--- config.mk ---
export PLATFORM = ihp-sg13g2
export DESIGN_NAME = fifo92gmii
export DESIGN_NICKNAME = d
export VERILOG_FILES = /design/src/rtl/fifo92gmii_pkg.sv /design/src/rtl/fifo92gmii.sv
export SDC_FILE = /design/constraint.sdc
export NUM_CORES = 1
export LEC_CHECK = 0
export ABC_AREA = 1
export ABC_CLOCK_PERIOD_IN_PS = 2800
export BUFFER_PORTS_ARGS = -buffer_cell sg13g2_buf_4
export CAP_MARGIN = 10
export CELL_PAD_IN_SITES_DETAIL_PLACEMENT = 0
export CELL_PAD_IN_SITES_GLOBAL_PLACEMENT = 1
export CORE_MARGIN = 20
export CORE_UTILIZATION = 44
export DETAILED_ROUTE_END_ITERATION = 12
export PLACE_DENSITY = 0.91
export SLEW_MARGIN = 20
export SYNTH_ARGS = -nofsm -noshare
export SYNTH_HDL_FRONTEND = slang
export SYNTH_SLANG_ARGS = --single-unit
--- constraint.sdc ---
create_clock -name gmii_tx_clk -period 2.8 [get_ports gmii_tx_clk]
set_clock_uncertainty 0.1 [all_clocks]
set_input_delay 0.7 -clock gmii_tx_clk [delete_from_list [all_inputs] [get_ports gmii_tx_clk]]
set_output_delay 0.7 -clock gmii_tx_clk [all_outputs]
set_load 0.01 [all_outputs]
--- src/rtl/fifo92gmii_pkg.sv ---
// Shared definitions for the FIFO-to-GMII transmit path: state encodings,
// GMII framing bytes and the ctl-bit meaning shared with the receive side.
package fifo92gmii_pkg;

  typedef enum logic [2:0] {
    ST_IDLE     = 3'd0,
    ST_PREAMBLE = 3'd1,
    ST_SFD      = 3'd2,
    ST_DATA     = 3'd3,
    ST_DROP     = 3'd4,
    ST_IFG      = 3'd5
  } state_t;

  localparam logic [7:0] GMII_PREAMBLE = 8'h55;
  localparam logic [7:0] GMII_SFD      = 8'hD5;

  localparam logic CTL_DATA = 1'b1;
  localparam logic CTL_GAP  = 1'b0;

endpackage

--- src/rtl/fifo92gmii.sv ---
// Drains {ctl, byte} words from a first-word-fall-through FIFO onto a GMII
// transmitter, adding preamble/SFD, inter-frame gap and underrun signalling.
module fifo92gmii
  import fifo92gmii_pkg::*;
#(
  parameter logic [3:0] PreambleLen = 4'h7,
  parameter logic [4:0] Ifg         = 5'd12
) (
  input  logic       gmii_tx_clk,
  input  logic       sys_rst,
  input  logic [8:0] dout,
  input  logic       empty,
  output logic       rd_en,
  output logic       rd_clk,
  output logic       gmii_tx_en,
  output logic [7:0] gmii_txd,
  output logic       gmii_tx_er
);

  state_t     state, state_nx;
  logic [3:0] pre_cnt, pre_cnt_nx;
  logic [4:0] ifg_cnt, ifg_cnt_nx;
  logic       tx_en_nx, tx_er_nx;
  logic [7:0] txd_nx;
  logic       head_data, head_gap, pop;

  assign rd_clk = gmii_tx_clk;

  // FIFO handshake: dout is valid whenever empty=0; rd_en is only raised with
  // empty=0 and consumes the head word at the rising edge it is high.
  assign head_data = !empty && (dout[8] == CTL_DATA);
  assign head_gap  = !empty && (dout[8] == CTL_GAP);
  assign rd_en     = pop && !sys_rst;

  always_comb begin
    state_nx   = state;
    pre_cnt_nx = pre_cnt;
    ifg_cnt_nx = ifg_cnt;
    tx_en_nx   = 1'b0;
    tx_er_nx   = 1'b0;
    txd_nx     = 8'h00;
    pop        = 1'b0;
    unique case (state)
      ST_IDLE: begin
        pop = head_gap;
        if (head_data) begin
          state_nx   = ST_PREAMBLE;
          pre_cnt_nx = PreambleLen - 4'd1;
          tx_en_nx   = 1'b1;
          txd_nx     = GMII_PREAMBLE;
        end
      end
      ST_PREAMBLE: begin
        tx_en_nx = 1'b1;
        if (pre_cnt == 4'd0) begin
          state_nx = ST_SFD;
          txd_nx   = GMII_SFD;
        end else begin
          pre_cnt_nx = pre_cnt - 4'd1;
          txd_nx     = GMII_PREAMBLE;
        end
      end
      // Registered outputs lag one cycle, so the byte popped here is on the wire next.
      ST_SFD, ST_DATA: begin
        pop = !empty;
        if (head_data) begin
          state_nx = ST_DATA;
          tx_en_nx = 1'b1;
          txd_nx   = dout[7:0];
        end else if (head_gap) begin
          state_nx   = ST_IFG;
          ifg_cnt_nx = Ifg - 5'd1;
        end else begin
          state_nx = ST_DROP;
          tx_en_nx = 1'b1;
          tx_er_nx = 1'b1;
        end
      end
      ST_DROP: begin
        pop = !empty;
        if (head_gap) begin
          state_nx   = ST_IFG;
          ifg_cnt_nx = Ifg - 5'd1;
        end
      end
      ST_IFG: begin
        pop = head_gap;
        if (ifg_cnt == 5'd0) state_nx = ST_IDLE;
        else                 ifg_cnt_nx = ifg_cnt - 5'd1;
      end
      default: state_nx = ST_IDLE;
    endcase
  end

  always_ff @(posedge gmii_tx_clk or posedge sys_rst) begin
    if (sys_rst) begin
      state      <= ST_IDLE;
      pre_cnt    <= 4'd0;
      ifg_cnt    <= 5'd0;
      gmii_tx_en <= 1'b0;
      gmii_tx_er <= 1'b0;
      gmii_txd   <= 8'h00;
    end else begin
      state      <= state_nx;
      pre_cnt    <= pre_cnt_nx;
      ifg_cnt    <= ifg_cnt_nx;
      gmii_tx_en <= tx_en_nx;
      gmii_tx_er <= tx_er_nx;
      gmii_txd   <= txd_nx;
    end
  end

endmodule

==> metrics.cfg, run 1 <==
[final_layout]
syn_to_final_growth_pct=22.1
fin_nets=169
diodes=0
fin_cells=158
post-route-util_pct=58.6
n_fill_cell=205
layout_common_cells=buf_4, nand2_1, dfrbpq_1
final_common_cell=buf_4
drive_gt1_share_pct=20.3

[clock_network]
postCtsSetupBuffers=0
cts_buffer_depth=2
cts_hold_buffers=0
cts_tree=built
clkTransAtPathRegs_ps=70
cts_htree_levels=2
cts_resized=0
cts_buffers=5
clock_latency_ps=200
ctsRootBufferMaster=buf_2

[placement]
portBuffers=23
place_inst=150
dp_hpwl_um=2520
place_congestion=0.505

[synthesis]
synth_comb_area_leader=simple AND/OR/NAND/NOR gates
muxShareOfSynthArea_pct=0
postSynthRegisterBits=22
syn_nets=138
netlist.area_leader.share_pct=57.3
synthesis.area_sq_um=1880
synth_compound_area_share_pct=9.36
synth_top_cell_by_area=dfrbpq_1
synth-xor-area-share_pct=0.772
synth_ff_type=dfrbpq_1
yosys_warnings=1
synthSimpleGateAreaFrac_pct=26.1
ys_seq_area_share_pct=57.3
synth.area.top_cells=dfrbpq_1, nand2_1, nor2_1, o21ai_1, inv_1
synth_cell_types=15
synth_area_per_cell_sq_um=14.9
synthCells=126

[floorplanning]
rows=16
dieHeight_um=105
io_pins=24
tapCellCount=0
die_w_um=105
dieArea_sq_um=11100
initial_core_util_pct=48.0
core_sq_um=3920

[status]
status=finished clean

[detailed_routing]
wl_metal3_um=1500
route.metal4.wl_um=56
wl_metal2_um=1700
wl_per_cell_um=20.6
dr.pass1.iters=4
drtIter0Drc=58
totalWireLength_um=3260
postRouteAntennaNets=0
via_per_inst=5.59
drc=0
routed-via-count=884

[worst_setup_path]
crit_fanout=6
crit_path_end_kind=output pin
critPathKind=clk -> out
cp-start-kind=clock port
reg2reg_slack_ps=1600
worstPathRequired_ps=2000
crit_arrival_ps=1670

[power]
p_leak_nw=117
powerDensity_nw_per_um2=488
ir_worst_vdd_uv=2860

[global_routing]
gr-total-overflow=0
grt_max_degree=9
grt_pass1_wl_um=5490
grtUsageTotal_pct=4.59
first_global_vias=907
antenna_found_initial=0

[worst_hold_path]
hold_path.class=reg -> reg

[sta]
worst_slew_pin_slew_ps=354
slew_headroom_pct=85.9
rsz0062_at_grt=false
fin_setup_tns_ps=0
drv_fanout=0
slew_viol_final=0
setup_viol=0
fin_hold_ws_ps=187
final_hold_viol_count=0

[job]
max_cap_viol_count=0

registers in the layout (all words and copies together), names as in the netlist:
name,cells
gmii_tx_er,1
state,3
pre_cnt,4
gmii_tx_en,1
gmii_txd,8
ifg_cnt,5
report_power, final:
group          switching, mW  internal, mW
combinational          0.208         0.147
clock                 0.0763        0.0693
sequential            0.0421         0.577
total                  0.326         0.793
layout make-up:
cell class	instances	area (sq um)	share of cell area (%)
timing repair buffer	24	334	14.5
multi-input combinational	82	680	29.6
clock buffer	9	88.9	3.87
inverter	21	114	4.98
sequential	22	1080	47.0
final timing paths:
check / startpoint / cells after the start / to
max: gmii_tx_clk / 3 / rd_clk
min in group asynchronous: sys_rst / 2 / ifg_cnt[0]
max in group asynchronous: sys_rst / 3 / gmii_txd[7]
min reg2reg: pre_cnt[3] / 2 / pre_cnt[3]
min: pre_cnt[3] / 2 / pre_cnt[3]
max reg2reg: state[1] / 5 / pre_cnt[0]
synth_stat cells (2+ instances only):
cell type and number:
nor3_1 6, a21oi_1 5, o21ai_1 13, dfrbpq_1 22, nand2_1 23, nor2_1 21, inv_1 21, nor2b_1 7
nor2_2 2
worst max-delay path, cell delays in order:
cell and delay (ps):
buf_2 80, buf_2 100, buf_4 90
layer usage:
metal / vias to the layer above / GRT usage, % / part of all wire [%]
Metal5: - / 0 / 0
Metal1: 470 / - / -
Metal2: 403 / 11.7 / 52
Metal4: 0 / 0 / 1.7
Metal3: 11 / 7.24 / 46
stage by stage:
stage / power, mW / setup slack [ps] / instance area (sq um)
after floorplan: 0.869 / 533 / 1880
after global placement: 0.992 / 540 / 2220
after detailed placement: 0.998 / 540 / 2220
after CTS: 1.13 / 323 / 2300
after global routing: 1.21 / 303 / 2300
final: 1.12 / 334 / 2300
kinds of logic (layout without fill, tap and decap cells):
group | after synthesis | in the layout
xor gates and xnor gates | 1 | 1
buffers and inverters | 22 | 54
DFF | 22 | 22
AOI/OAI and AO/OA | 19 | 19
and+or+nand+nor | 62 | 62
Power figures use the tool's default switching activity.
==> inputs of run 2 (changes only) <==
--- a/config.mk
+++ b/config.mk
@@ -15,6 +15,7 @@
 export CORE_UTILIZATION = 44
 export DETAILED_ROUTE_END_ITERATION = 12
 export PLACE_DENSITY = 0.91
+export RECOVER_POWER = 25
 export SLEW_MARGIN = 20
 export SYNTH_ARGS = -nofsm -noshare
 export SYNTH_HDL_FRONTEND = slang
==> metrics.cfg, run 2 (same netlist as run 1, synthesis figures left out) <==
[sta]
fin_hold_ws_ps=187  ; about the same
fin_setup_tns_ps=0  ; unchanged
slew_headroom_pct=85.9  ; about the same
drv_fanout=0  ; unchanged
rsz0062_at_grt=false  ; unchanged
final_hold_viol_count=0  ; unchanged
setup_viol=0  ; unchanged
slew_viol_final=0  ; unchanged
worst_slack_ps=334  ; unchanged
worst_slew_pin_slew_ps=353  ; was 354 ps

[worst_setup_path]
worstPathRequired_ps=2000  ; about the same
cpMaxStageDelayCell=buf_2  ; unchanged
slowest_delay_ps=100  ; about the same
crit_arrival_ps=1670  ; about the same
path_common_cell=buf_2  ; unchanged
path_delay_family=buffers and inverters  ; unchanged
cp-start-kind=clock port  ; unchanged
cp_num_buf_inv=3  ; unchanged
path_cells=buf_2 -> buf_2 -> buf_4  ; unchanged
crit_path_end_kind=output pin  ; unchanged
crit_fanout=6  ; unchanged
critPathKind=clk -> out  ; unchanged

[global_routing]
grt_max_degree=9  ; unchanged
antenna_found_initial=0  ; unchanged
first_global_vias=907  ; unchanged
grt_pass1_wl_um=5490  ; unchanged
grtUsageTotal_pct=4.59  ; unchanged
gr-total-overflow=0  ; unchanged

[clock_network]
clock_latency_ps=200  ; about the same
cts_buffers=5  ; unchanged
cts_htree_levels=2  ; unchanged
cts_buffer_depth=2  ; unchanged
postCtsSetupBuffers=0  ; unchanged
ctsRootBufferMaster=buf_2  ; unchanged
cts_hold_buffers=0  ; unchanged
cts_tree=built  ; unchanged
clkTransAtPathRegs_ps=70  ; about the same
cts_resized=0  ; unchanged

[detailed_routing]
totalWireLength_um=3280  ; was 3260 um
via_per_inst=5.61  ; was 5.59
routed-via-count=887  ; was 884
wl_per_cell_um=20.8  ; was 20.6 um
drtIter0Drc=53  ; was 58
wl_metal2_um=1700  ; about the same
dr.pass1.iters=4  ; unchanged
postRouteAntennaNets=0  ; unchanged
drc=0  ; unchanged
route.metal4.wl_um=67  ; was 56 um
wl_metal3_um=1510  ; was 1500 um

[floorplanning]
initial_core_util_pct=48.0  ; unchanged
tapCellCount=0  ; unchanged
core_sq_um=3920  ; unchanged
dieArea_sq_um=11100  ; unchanged
io_pins=24  ; unchanged
rows=16  ; unchanged
dieHeight_um=105  ; unchanged
die_w_um=105  ; unchanged

[final_layout]
syn_to_final_growth_pct=21.7  ; was 22.1%
layout_common_cells=nand2_1, buf_4, dfrbpq_1  ; was buf_4, nand2_1, dfrbpq_1
reg.largest.list=gmii_txd: 8 flops, ifg_cnt: 5 flops, pre_cnt: 4 flops  ; unchanged
fin_nets=169  ; unchanged
final_common_cell=nand2_1  ; was buf_4
design_area_sq_um=2290  ; was 2300 sq um
largest_register_ff_count=8  ; unchanged
fin_cells=158  ; unchanged
diodes=0  ; unchanged
regMostFlops=gmii_txd  ; unchanged
post-route-util_pct=58.4  ; was 58.6%
drive_gt1_share_pct=19.0  ; was 20.3%

[power]
power_frac_comb_pct=31.6  ; was 31.7%
p_sw_share_pct=29.1  ; about the same
p_leak_nw=117  ; about the same
ir_worst_vdd_uv=2870  ; was 2860 uV
p_int_mw=0.793  ; about the same
p_switching_mw=0.326  ; about the same
powerDensity_nw_per_um2=489  ; was 488 nW/um^2
seqPwrFrac_pct=55.3  ; about the same
clkPwrFrac_pct=13.0  ; about the same
power.total_mw=1.12  ; about the same

[placement]
portBuffers=23  ; unchanged
pre_cts_ws_ps=540  ; unchanged
place_inst=150  ; unchanged
dp_hpwl_um=2520  ; unchanged
place_congestion=0.505  ; unchanged
post_dp_cell_area_sq_um=2220  ; unchanged

[status]
status=finished clean  ; unchanged

[worst_hold_path]
hold_path.class=reg -> reg  ; unchanged

[job]
max_cap_viol_count=0  ; unchanged

run 2: tightest hold or removal path, cell delays in order, from the launching register on:
cell and delay (ps):
dfrbpq_1 190, inv_1 40, nor2_1 30
run 2: layout make-up:
type                    count  area (sq um)
repair buffers             24           327
clock buffers               9          88.9
inverters                  21           114
multi-input cells          82           680
fillers                   206          1630
flip-flops and latches     22          1080
run 2: routing by layer:
| metal | vias to the layer above | part of all wire (%) | track usage, % |
|---|---|---|---|
| Metal1 | 470 | - | - |
| Metal5 | - | 0 | 0 |
| Metal3 | 13 | 46 | 7.24 |
| Metal2 | 404 | 52 | 11.7 |
| Metal4 | 0 | 2.0 | 0 |
run 2: path summary, 6_finish.rpt:
check,from,to,slack [ps],depth (start not counted)
max in group asynchronous,sys_rst,gmii_txd[7],1370,3
setup / recovery,gmii_tx_clk,rd_clk,330,3
min in group asynchronous,sys_rst,ifg_cnt[0],920,2
setup reg to reg,state[1],pre_cnt[0],1600,5
hold / removal,pre_cnt[3],pre_cnt[3],190,2
hold reg to reg,pre_cnt[3],pre_cnt[3],190,2
run 2: power groups by stage:
stage / registers (mW) / logic, mW / clock network [mW]
floorplan: 0.626 / 0.234 / 0.00936
global placement: 0.624 / 0.351 / 0.0181
detailed placement: 0.626 / 0.353 / 0.0181
CTS: 0.619 / 0.358 / 0.149
global route: 0.627 / 0.415 / 0.163
finish: 0.619 / 0.354 / 0.146
==> inputs of run 3 (changes only) <==
--- a/config.mk
+++ b/config.mk
@@ -11,11 +11,11 @@
 export CAP_MARGIN = 10
 export CELL_PAD_IN_SITES_DETAIL_PLACEMENT = 0
 export CELL_PAD_IN_SITES_GLOBAL_PLACEMENT = 1
-export CORE_MARGIN = 20
 export CORE_UTILIZATION = 44
 export DETAILED_ROUTE_END_ITERATION = 12
 export PLACE_DENSITY = 0.91
 export RECOVER_POWER = 25
+export SKIP_LAST_GASP = 1
 export SLEW_MARGIN = 20
 export SYNTH_ARGS = -nofsm -noshare
 export SYNTH_HDL_FRONTEND = slang
==> constraint.sdc (replaced) <==
create_clock -name gmii_tx_clk -period 2.8 [get_ports gmii_tx_clk]
set_clock_uncertainty 0.1 [all_clocks]
set_input_delay 0.56 -clock gmii_tx_clk [delete_from_list [all_inputs] [get_ports gmii_tx_clk]]
set_output_delay 0.56 -clock gmii_tx_clk [all_outputs]
set_load 0.01 [all_outputs]
==> metrics.cfg, run 3 (same netlist as run 1, synthesis figures left out) <==
[status]
status=finished clean  ; unchanged

[worst_setup_path]
path_cells=buf_2 -> buf_2 -> buf_4  ; unchanged
cp-start-kind=clock port  ; unchanged
reg2reg_slack_ps=1570  ; was 1600 ps
r2r-end=pre_cnt[0]  ; unchanged
crit_path_end_kind=output pin  ; unchanged
worstPathRequired_ps=2140  ; was 2000 ps
crit_arrival_ps=1670  ; about the same
reg2reg_from=state[1]  ; unchanged
slowest_delay_ps=100  ; about the same
cpMaxStageDelayCell=buf_2  ; unchanged
path_delay_family=buffers and inverters  ; unchanged
path_common_cell=buf_2  ; unchanged
cp_num_buf_inv=3  ; unchanged
startpoint=gmii_tx_clk  ; unchanged
critPathKind=clk -> out  ; unchanged
crit_fanout=6  ; unchanged
reg2regPathDepth=5  ; unchanged

[worst_hold_path]
worstHoldStart=pre_cnt[3]  ; unchanged
hold_path.class=reg -> reg  ; unchanged
min_to=pre_cnt[3]  ; unchanged
whs_path_depth=2  ; unchanged

[detailed_routing]
wl_per_cell_um=19.6  ; was 20.8 um
postRouteAntennaNets=0  ; unchanged
via_per_inst=5.57  ; was 5.61
drc=0  ; unchanged
route.metal4.wl_um=36  ; was 67 um
wl_metal2_um=1510  ; was 1700 um
routed-via-count=880  ; was 887
wl_metal3_um=1560  ; was 1510 um
dr.pass1.iters=4  ; unchanged
drtIter0Drc=18  ; was 53
totalWireLength_um=3100  ; was 3280 um

[power]
p_switching_mw=0.326  ; about the same
powerDensity_nw_per_um2=488  ; was 489 nW/um^2
power_frac_comb_pct=31.7  ; was 31.6%
p_leak_nw=113  ; was 117 nW
p_sw_share_pct=29.1  ; about the same
p_int_mw=0.793  ; about the same
ir_worst_vdd_uv=2850  ; was 2870 uV
clkPwrFrac_pct=13.0  ; about the same
seqPwrFrac_pct=55.3  ; about the same

[clock_network]
cts_hold_buffers=0  ; unchanged
cts_tree=built  ; unchanged
cts_buffer_depth=2  ; unchanged
clock_latency_ps=200  ; about the same
clkTransAtPathRegs_ps=70  ; about the same
postCtsSetupBuffers=0  ; unchanged
cts_htree_levels=2  ; unchanged
cts_buffers=5  ; unchanged
ctsRootBufferMaster=buf_2  ; unchanged
cts_resized=0  ; unchanged

[global_routing]
gr-total-overflow=0  ; unchanged
antenna_found_initial=0  ; unchanged
grt_pass1_wl_um=5100  ; was 5490 um
first_global_vias=858  ; was 907
grt_max_degree=9  ; unchanged
grtUsageTotal_pct=4.76  ; was 4.59%

[sta]
slew_headroom_pct=84.7  ; was 85.9%
setup_viol=0  ; unchanged
drv_fanout=0  ; unchanged
rsz0062_at_grt=false  ; unchanged
worst_slew_pin_slew_ps=384  ; was 353 ps
fin_setup_tns_ps=0  ; unchanged
slew_viol_final=0  ; unchanged
final_hold_viol_count=0  ; unchanged

[floorplanning]
tapCellCount=0  ; unchanged
core_sq_um=3920  ; unchanged
initial_core_util_pct=48.0  ; unchanged
dieHeight_um=100  ; was 105 um
die_w_um=100  ; was 105 um
rows=16  ; unchanged
dieArea_sq_um=10100  ; was 11100 sq um
io_pins=24  ; unchanged

[final_layout]
fin_nets=169  ; unchanged
drive_gt1_share_pct=19.6  ; was 19.0%
reg.largest.list=gmii_txd: 8 flops, ifg_cnt: 5 flops, pre_cnt: 4 flops  ; unchanged
regMostFlops=gmii_txd  ; unchanged
layout_common_cells=nand2_1, buf_4, dfrbpq_1  ; unchanged
largest_register_ff_count=8  ; unchanged
syn_to_final_growth_pct=22.1  ; was 21.7%
design_area_sq_um=2300  ; was 2290 sq um
diodes=0  ; unchanged

[placement]
dp_hpwl_um=2490  ; was 2520 um
portBuffers=23  ; unchanged
place_congestion=0.436  ; was 0.505
post_dp_cell_area_sq_um=2220  ; unchanged

[job]
max_cap_viol_count=0  ; unchanged

==> run 3: final cells by class <==
type	instances	area, sq um
Clock buffer	9	88.9
Inverter	21	114
Sequential cell	22	1080
Fill cell	215	1620
Multi-Input combinational cell	82	680
Timing Repair Buffer	24	334
==> run 3: worst register-to-register path: stages (launching register included) <==
cell and delay, ps:
dfrbpq_1 220, nor2_2 100, nand2_2 80, o21ai_1 330, nor2_2 160, o21ai_1 110
==> run 3: metrics by stage <==
step                      util, %  hold WS, ps  power [mW]  cells  setup WS, ps
after detailed placement     56.7          171        1.00    150           680
after global routing         58.6          205        1.19    158           437
after CTS                    58.6          192        1.13    158           464
after global placement       56.7          170       0.995    150           680
final                        58.6          191        1.12    158           470
after floorplan                 -          154       0.869    126           673
==> run 3: how the worst max path moves through the flow <==
stage	endpoint	slack, ps	cells past startpoint
6_report	rd_clk	470	3
5_1_grt	rd_clk	440	3
4_1_cts	rd_clk	460	3
3_5_place_dp	rd_clk	680	1
3_3_place_gp	rd_clk	680	1
2_1_floorplan	rd_clk	670	1
==> run 3: layer usage <==
layer	part of all wire (%)	global-route usage, %
Metal3	50	7.91
Metal2	49	11.5
Metal5	0	0
Metal4	1.2	0
==> run 3: power groups by stage <==
stage	clock, mW	combinational, mW	sequential, mW
6_report	0.146	0.354	0.619
5_1_grt	0.162	0.402	0.628
4_1_cts	0.149	0.356	0.620
3_5_place_dp	0.0181	0.354	0.630
3_3_place_gp	0.0181	0.352	0.625
2_1_floorplan	0.00936	0.234	0.626
